File: src/rtl/sccb_master_cfg.sv
// SCCB (camera control bus) master: register writes (burst) and single-byte reads.
module sccb_master_cfg #(
  parameter int         CLK_DIV    = 400,
  parameter logic [7:0] DEV_ID     = 8'h42,
  parameter int         ADDR_BYTES = 1,
  parameter int         CHECK_ACK  = 1,
  localparam int        ADDR_W     = 8 * ADDR_BYTES
) (
  input  logic              clk,
  input  logic              rst,
  input  logic              cmd_valid,
  output logic              cmd_ready,
  input  logic              cmd_rd,
  input  logic [ADDR_W-1:0] cmd_addr,
  input  logic [7:0]        cmd_len,
  input  logic [7:0]        wdata,
  output logic              wdata_req,
  output logic [7:0]        rdata,
  output logic              rdata_vld,
  output logic              done,
  output logic              ack_err,
  output logic              sclk,
  output logic              sio_out,
  output logic              sio_oe,
  input  logic              sio_in
);

  localparam int             CW    = $clog2(CLK_DIV);
  localparam logic [CW-1:0]  LAST  = CW'(CLK_DIV - 1);
  localparam logic [CW-1:0]  DRIVE = CW'(CLK_DIV / 4 - 1);
  localparam logic [CW-1:0]  HALF  = CW'(CLK_DIV / 2 - 1);
  localparam logic [CW-1:0]  SAMP  = CW'(3 * CLK_DIV / 4 - 1);

  typedef enum logic [2:0] {IDLE, START, BITS, STOP, RESTART} state_t;

  state_t            state, state_n;
  logic [CW-1:0]     cnt;
  logic [3:0]        bit_idx;
  logic [8:0]        byte_cnt;
  logic [8:0]        last_idx;
  logic              frame;
  logic              rd_r;
  logic [7:0]        len_r;
  logic [ADDR_W-1:0] addr_sh;
  logic [7:0]        wbuf;
  logic [7:0]        cur_byte;
  logic              sclk_r;
  logic              sio_r;
  logic              accept;
  logic              period_end;
  logic              read_byte;
  logic              addr_byte;
  logic              last_byte;
  logic              tx_bit;

  assign accept     = cmd_valid && cmd_ready;
  assign period_end = (cnt == LAST);
  assign read_byte  = frame && (byte_cnt == 9'd1);
  assign addr_byte  = !frame && (byte_cnt != 9'd0) && (byte_cnt <= 9'(ADDR_BYTES));
  assign last_byte  = (byte_cnt == last_idx);

  // Frame layout: index of the final byte in the current START..STOP segment
  always_comb begin
    last_idx = 9'(ADDR_BYTES) + {1'b0, len_r};
    if (frame)
      last_idx = 9'd1;
    else if (rd_r)
      last_idx = 9'(ADDR_BYTES);
  end

  // Byte currently on the wire and the bit to drive next
  always_comb begin
    cur_byte = wbuf;
    if (byte_cnt == 9'd0)
      cur_byte = frame ? (DEV_ID | 8'h01) : DEV_ID;
    else if (addr_byte)
      cur_byte = addr_sh[ADDR_W-1 -: 8];
    tx_bit = 1'b1;
    if (bit_idx != 4'd8 && !read_byte)
      tx_bit = cur_byte[~bit_idx[2:0]];
  end

  // State register
  always_ff @(posedge clk or posedge rst) begin
    if (rst)
      state <= IDLE;
    else
      state <= state_n;
  end

  // Next-state logic: every non-idle state lasts whole bit periods
  always_comb begin
    state_n = state;
    case (state)
      IDLE:    if (accept) state_n = START;
      START:   if (period_end) state_n = BITS;
      BITS:    if (period_end && bit_idx == 4'd8 && last_byte) state_n = STOP;
      STOP:    if (period_end) state_n = (!frame && rd_r) ? RESTART : IDLE;
      RESTART: if (period_end) state_n = START;
      default: state_n = IDLE;
    endcase
  end

  // Handshake, bus enable and completion strobes
  always_comb begin
    cmd_ready = (state == IDLE) && !rst;
    sclk      = sclk_r;
    sio_out   = sio_r;
    sio_oe    = (state != IDLE);
    if (state == BITS)
      sio_oe = (bit_idx == 4'd8) ? read_byte : !read_byte;
    wdata_req = (state == BITS) && (bit_idx == 4'd8) && (cnt == '0) && !rd_r &&
                (byte_cnt >= 9'(ADDR_BYTES)) && !last_byte;
    done      = (state == STOP) && period_end && (frame || !rd_r);
    rdata_vld = done && rd_r;
  end

  // Command capture, bit/byte sequencing, read shifter and ack monitor
  always_ff @(posedge clk or posedge rst) begin
    if (rst) begin
      cnt      <= '0;
      bit_idx  <= '0;
      byte_cnt <= '0;
      frame    <= 1'b0;
      rd_r     <= 1'b0;
      len_r    <= 8'd0;
      addr_sh  <= '0;
      wbuf     <= 8'd0;
      rdata    <= 8'd0;
      ack_err  <= 1'b0;
    end else begin
      if (state == IDLE || period_end)
        cnt <= '0;
      else
        cnt <= cnt + 1'b1;
      if (accept) begin
        rd_r     <= cmd_rd;
        addr_sh  <= cmd_addr;
        len_r    <= (cmd_len == 8'd0) ? 8'd1 : cmd_len;
        frame    <= 1'b0;
        byte_cnt <= '0;
        bit_idx  <= '0;
        ack_err  <= 1'b0;
      end
      if (wdata_req)
        wbuf <= wdata;
      if (state == BITS) begin
        if (cnt == SAMP) begin
          if (read_byte && bit_idx != 4'd8)
            rdata <= {rdata[6:0], sio_in};
          if (!read_byte && bit_idx == 4'd8 && CHECK_ACK != 0 && sio_in)
            ack_err <= 1'b1;
        end
        if (period_end) begin
          if (bit_idx == 4'd8) begin
            bit_idx  <= '0;
            byte_cnt <= byte_cnt + 9'd1;
            if (addr_byte)
              addr_sh <= addr_sh << 8;
          end else begin
            bit_idx <= bit_idx + 4'd1;
          end
        end
      end
      if (state == STOP && period_end && !frame && rd_r) begin
        frame    <= 1'b1;
        byte_cnt <= '0;
        bit_idx  <= '0;
      end
    end
  end

  // Registered SCL/SDA so the pins never glitch on counter decode
  always_ff @(posedge clk or posedge rst) begin
    if (rst) begin
      sclk_r <= 1'b1;
      sio_r  <= 1'b1;
    end else begin
      case (state)
        START: begin
          if (cnt == DRIVE) sio_r <= 1'b0;
          if (period_end) sclk_r <= 1'b0;
        end
        BITS: begin
          if (cnt == DRIVE) sio_r <= tx_bit;
          if (cnt == HALF) sclk_r <= 1'b1;
          if (period_end) begin
            sclk_r <= 1'b0;
            if (bit_idx == 4'd8 && last_byte) sio_r <= 1'b0;
          end
        end
        STOP: begin
          if (cnt == HALF) sclk_r <= 1'b1;
          if (cnt == SAMP) sio_r <= 1'b1;
        end
        default: begin
          sclk_r <= 1'b1;
          sio_r  <= 1'b1;
        end
      endcase
    end
  end

endmodule

File: config.mk
export PLATFORM = ihp-sg13g2
export DESIGN_NAME = sccb_master_cfg
export DESIGN_NICKNAME = d
export VERILOG_FILES = /design/src/rtl/sccb_master_cfg.sv
export SDC_FILE = /design/constraint.sdc
export NUM_CORES = 1
export LEC_CHECK = 0
export ABC_AREA = 1
export ABC_CLOCK_PERIOD_IN_PS = 2100
export BUFFER_PORTS_ARGS = -buffer_cell sg13g2_buf_2
export CELL_PAD_IN_SITES_DETAIL_PLACEMENT = 1
export CELL_PAD_IN_SITES_GLOBAL_PLACEMENT = 1
export CORE_MARGIN = 18
export CORE_UTILIZATION = 47
export CTS_BUF_LIST = sg13g2_buf_2
export DETAILED_ROUTE_END_ITERATION = 16
export PLACE_DENSITY_LB_ADDON = 0.12
export SETUP_SLACK_MARGIN = 0.05
export SYNTH_ARGS = -nofsm -noshare
export SYNTH_HDL_FRONTEND = slang
export SYNTH_SLANG_ARGS = --single-unit
File: constraint.sdc
create_clock -name clk -period 2.1 [get_ports clk]
set_input_delay 0.42 -clock clk [delete_from_list [all_inputs] [get_ports clk]]
set_output_delay 0.42 -clock clk [all_outputs]
set_load 0.05 [all_outputs]
==> results of run 1 <==
[area by class of cell]
class / count / area [sq um]
fillers: 1025 / 6310
multi-input cells: 333 / 3050
flip-flops and latches: 62 / 3040
repair buffers: 112 / 936
inverters: 60 / 341
clock buffers: 17 / 154
clock inverters: 2 / 10.9
[placed cells by master (no fill, tap or decap), types with 9 or more instances in the layout]
master	n
dfrbpq_1	59
nor2_1	65
inv_1	58
a21oi_1	39
nand2_1	74
xnor2_1	9
o21ai_1	14
nand2_2	22
nand3_1	23
buf_1	64
nor3_1	28
buf_2	64
nor2_2	10
[worst paths after layout]
path	startpoint	slack [ns]	depth (start not counted)	endpoint
setup / recovery	len_r[1]$_DFFE_PP0P_	-0.03	25	sio_out$_DFFE_PP1P_
hold / removal	wdata[6]	0.26	3	wbuf[6]$_DFFE_PP0P_
setup reg to reg	len_r[1]$_DFFE_PP0P_	-0.03	25	sio_out$_DFFE_PP1P_
hold reg to reg	cnt[0]$_DFF_PP0_	0.29	1	cnt[0]$_DFF_PP0_
max in group asynchronous	rst	1.13	4	rdata[7]$_DFFE_PP0P_
min in group asynchronous	rst	0.40	2	frame$_DFFE_PP0P_
[state kept, by name (all words and copies together), names as in the netlist, 3 cells and up]
name,flops
len_r,8
cnt,9
rdata,8
wbuf,8
byte_cnt,9
state,3
bit_idx,4
addr_sh,8
[power breakdown]
group          switching, W  internal, W
Clock              0.000268     0.000160
Combinational     0.0000631    0.0000473
Sequential        0.0000117      0.00156
Total              0.000343      0.00177
[worst min-delay path, stage by stage]
cell	delay, ns
buf_2	0.06
nand2_1	0.04
o21ai_1	0.04
[routing by layer]
metal   share of wire (%)  wire length (microns)  vias to the layer above
Metal1                  -                      -                     1805
Metal2                 53                   7420                     1599
Metal3                 46                   6400                       44
Metal4                1.2                    166                        2
Metal5              0.071                     10                        -
[cells by family after synthesis]
family,synth area share (%)
buffers and inverters,8.62
and+or+nand+nor,32.9
DFF,45.8
muxes,2.00
xor gates and xnor gates,2.19
AOI/OAI and AO/OA,8.48
[what timing repair did]
item / CTS / global route
endpoints found under the setup margin: 1 / 5
setup buffers: 28 / 20
pin swaps: 6 / 7
gates resized for setup: 7 / 8
[stage by stage]
stage | power [W] | cells | utilization (%) | setup WS [ns]
finish | 0.00211 | 586 | 54.4 | -0.0255
global route | 0.00219 | 586 | 54.4 | -0.233
CTS | 0.00212 | 573 | 53.4 | 0.0544
detailed placement | 0.00169 | 526 | 50.6 | 0.197
global placement | 0.00169 | 526 | 50.6 | 0.267
floorplan | 0.00166 | 469 | - | 0.239
==> results.toml, run 1 <==
[outcome]
status = "finished with violations"
violations = "max-fanout violations, negative setup slack"

[hold_path]
hold_class = "in2reg"

[die]
die_h_microns = 155
core_sq_mm = 0.0138
tap_cells = 0
die_x_microns = 155
rows = 31
initial_core_util_pct = 47.9
pin_count = 45
fp.dieArea_sq_mm = 0.0240

[place]
portBuffers = 44
placed_area_sq_mm = 0.00699
dp.final_hpwl_mm = 10.5
gp_congestion = 0.483

[critical_path]
crit_arrival_ns = 2.34
crit_path_max_fanout = 4
critPathKind = "reg2reg"
path_delay_family = "simple AND/OR/NAND/NOR gates"
crit_slowest_cell = "dfrbpq_2"
crit_path_max_incr_delay_ns = 0.21
start_kind = "flop"
critPathBufInv = 11
endpoint_kind = "flop"
crit_top_cell = "buf_1"
crit_required_ns = 2.31

[global_routing]
metal2_usage_pct = 20.6
gr-usage-metal3_pct = 13.1
grt_use_total_pct = 8.25
antenna_found_initial = 0
grt_overflow = 0
grt_pass1_vias = 3681
grt_pass1_wl_mm = 22.5
grt_max_degree = 17
grt_use_metal4_pct = 0.192
top_usage_layer = "Metal2"

[sta]
slew_viol_final = 0
tightest_slew_ns = 0.421
setup_tns_ns = -0.0280
setup_slack_ns = -0.0255
setup_viol = 2
hold_ws_ns = 0.257
max_freq_mhz = 470
finalHoldViolCount = 0
drv_fanout = 1
fin_crit_sh_pct = 101
period_minus_slack_ns = 2.13
fin_skew_ns = 0.0130
maxSlewHeadroom_pct = 83.2
rsz0062_at_grt = "yes"

[finish]
drive_gt1_share_pct = 19.6
layout.nets = 615
synthToLayoutAreaGrowth_pct = 13.6
stdcell_area_sq_mm = 0.00753
n_antenna_cell = 0

[clock_tree]
numCtsBuffers = 17
clock_latency_ns = 0.33
clk_pin_slew_ns = 0.06
clockRootBuffer = "buf_2"
cts_tree = "done"
cts_hold_buf = 0
cts.path.max_buffers = 2
cts_max_level = 4
cts.sinks = 62

[synthesis]
synthTopCellsByCount = "nand2_1, nor2_1, dfrbpq_1"
yosysWarningCount = 1
synth_area_leaders = "dfrbpq_1, nand2_1, nor2_1"
syn_nets = 498
netlist_instances = 469
synth_top_area_share_pct = 45.8
synth_top_area_cell = "dfrbpq_1"
yosysUniqueCellTypes = 34
ys_ff_latch = 62
yosysSeqAreaShare_pct = 45.8
synth.cell_area_sq_mm = 0.00663
yosysMostFrequentCell = "nand2_1"
syn_avg_cell_area_sq_um = 14.1
synth_ff_type = "dfrbpq_1"

[pwr]
pwr_density_cell_mw_per_mm2 = 280
ir_drop_v = 0.00493
leakagePower_nw = 358

[detailed_routing]
vias = 3450
drt-total-wl_mm = 14.0
final_antenna_net_count = 0
route.detailed.drc = 0
viasPerCell = 5.89
routedWlPerCell_microns = 23.9
drtIter0Drc = 178
drt_pass1_iterations = 4

[job]
maxCapViolations = 0
(Power assumes the default switching activity.)
==> run 2: changes to the inputs <==
ABC_CLOCK_PERIOD_IN_PS = 2200   (was 2100)
clock period = 2.2 ns   (was 2.1 ns; I/O delays follow)
==> run 2 against run 1 <==
The run ends with max-fanout violations unresolved; critical path depth down 10; core utilization shrank 1.2 points; design area fell by 2.3%; die area did not move; via count shrank 4.3%; critical path type is now reg2out; clock-buffer cell count did not move; non-clock buffer count fell by 23; critical endpoint is now wdata_req.
==> results.toml, run 2 (same netlist as run 1, synthesis figures left out) <==
[outcome]
status = "finished with violations"
violations = "max-fanout violations"

[pwr]
leakagePower_nw = 377
seqPwrFrac_pct = 74.5
pwr-share-comb_pct = 5.0
finalPower_w = 0.00202
ir_drop_v = 0.00414
clock_power_share_pct = 20.5
power_switching_w = 0.000330
p_sw_share_pct = 16.4
p_int_w = 0.00169
pwr_density_cell_mw_per_mm2 = 274

[critical_path]
endpoint_kind = "output pin"
reg2reg_from = "len_r[0]$_DFFE_PP0P_"
start_kind = "flop"
cp.depth = 15
critPathKind = "reg2out"
crit_path_max_incr_delay_ns = 0.21
crit_path_max_fanout = 5
worst_r2r_path_depth = 17
crit_arrival_ns = 1.64
crit_slowest_cell = "dfrbpq_2"
startpoint = "len_r[0]$_DFFE_PP0P_"
crit_path_cell_trace = "nand3_1 > buf_2 > buf_1 > nand4_1 > nand2_2 > inv_1 > nor2_2 > nand2_1 > nor2_2 > nand2_2 > nor2_2 > nand2_2 > nand2_2 > inv_4 > buf_8"
critPathBufInv = 5
path_delay_family = "simple AND/OR/NAND/NOR gates"
r2r_slack_ns = 0.45
crit_required_ns = 1.76
crit_top_cell = "nand2_2"

[finish]
fin_cells = 563
n_antenna_cell = 0
stdcell_area_sq_mm = 0.00736
final_common_cell = "nand2_1"
drive_gt1_share_pct = 21.3
mostFrequentLayoutCells = "nand2_1, nor2_1, buf_2"
layout.nets = 592
top_regs = "byte_cnt: 9 flops, cnt: 9 flops"
synthToLayoutAreaGrowth_pct = 11.0

[sta]
setup_slack_ns = 0.122
rsz0062_at_grt = "yes"
slew_viol_final = 0
period_minus_slack_ns = 2.08
setup_tns_ns = 0
finalHoldViolCount = 0
drv_fanout = 1
max_freq_mhz = 481
fin_crit_sh_pct = 94.5
maxSlewHeadroom_pct = 87.1
setup_viol = 0
tightest_slew_ns = 0.322
fin_skew_ns = 0.0138

[place]
dpl_worst_slack_ns = 0.234
gp_congestion = 0.483
place_inst = 525
placed_area_sq_mm = 0.00699
dp.final_hpwl_mm = 10.6
portBuffers = 44

[die]
initial_core_util_pct = 47.9
core_sq_mm = 0.0138
tap_cells = 0
die_h_microns = 155
pin_count = 45
fp.dieArea_sq_mm = 0.0240
rows = 31
die_x_microns = 155

[clock_tree]
numCtsBuffers = 17
clockRootBuffer = "buf_2"
clock_latency_ns = 0.32
cts.path.max_buffers = 2
cts_tree = "done"
clk_pin_slew_ns = 0.06
cts.sinks = 62
cts_max_level = 4

[hold_path]
hold_class = "in2reg"
hold_depth = 3
hp-start = "wdata[6]"

[global_routing]
grt_pass1_vias = 3543
antenna_found_initial = 0
grt_overflow = 0
grt_pass1_wl_mm = 21.9
grt_use_total_pct = 8.00
grt_max_degree = 17

[detailed_routing]
route.detailed.drc = 0
viasPerCell = 5.86
routedWlPerCell_microns = 24.2
drt-total-wl_mm = 13.6
vias = 3301
drtIter0Drc = 171
drt_pass1_iterations = 4
final_antenna_net_count = 0

[job]
maxCapViolations = 0
run 2: power groups by stage:
stage	Combinational (W)	Sequential [W]	Clock (W)
final	0.000101	0.00150	0.000413
after global routing	0.000112	0.00150	0.000475
after CTS	0.0000939	0.00150	0.000425
after detailed placement	0.0000915	0.00152	0
after global placement	0.0000890	0.00152	0
after floorplan	0.0000557	0.00152	0
run 2: final cells by class:
type,instances,area (sq um)
sequential,62,3050
multi-input combinational,333,3060
inverter,60,343
clock buffer,17,154
timing repair buffer,89,746
clock inverter,2,10.9
fill,1007,6480
run 2: path summary, 6_finish.rpt:
check / end
setup / recovery: wdata_req
hold reg to reg: cnt[0]$_DFF_PP0_
min in group asynchronous: wbuf[2]$_DFFE_PP0P_
setup reg to reg: wbuf[1]$_DFFE_PP0P_
hold / removal: wbuf[6]$_DFFE_PP0P_
max in group asynchronous: len_r[3]$_DFFE_PP0P_
run 2: timing repair:
item | CTS | global route
pin swaps | 3 | 12
endpoints found under the setup margin | 1 | 2
gates resized for setup | 3 | 17
setup buffers | 7 | 12
hold buffers | 0 | 0
run 2: through the flow:
step,hold WS (ns),util [%]
global placement,0.278,50.5
detailed placement,0.284,50.5
floorplan,0.259,-
global route,0.226,53.2
finish,0.281,53.2
CTS,0.261,52.1
run 2: layer usage:
layer | track usage (%) | wire length [microns] | vias up
Metal1 | - | - | 1750
Metal2 | 19.8 | 7320 | 1520
Metal3 | 13.0 | 6130 | 31
Metal4 | 0 | 152 | 0
Metal5 | 0 | 0 | -
run 2: worst register-to-register path: stages (launching register included):
cell and delay (ns):
dfrbpq_2 0.21, nand3_1 0.08, buf_2 0.10, buf_1 0.08, nand4_1 0.17, nand2_2 0.07, inv_1 0.05, nor2_2 0.05
nand2_1 0.07, nor2_2 0.07, nand2_2 0.05, nor2_2 0.08, nand2_2 0.06, nand2_2 0.07, inv_4 0.04, buf_1 0.09
buf_1 0.15, o21ai_1 0.13
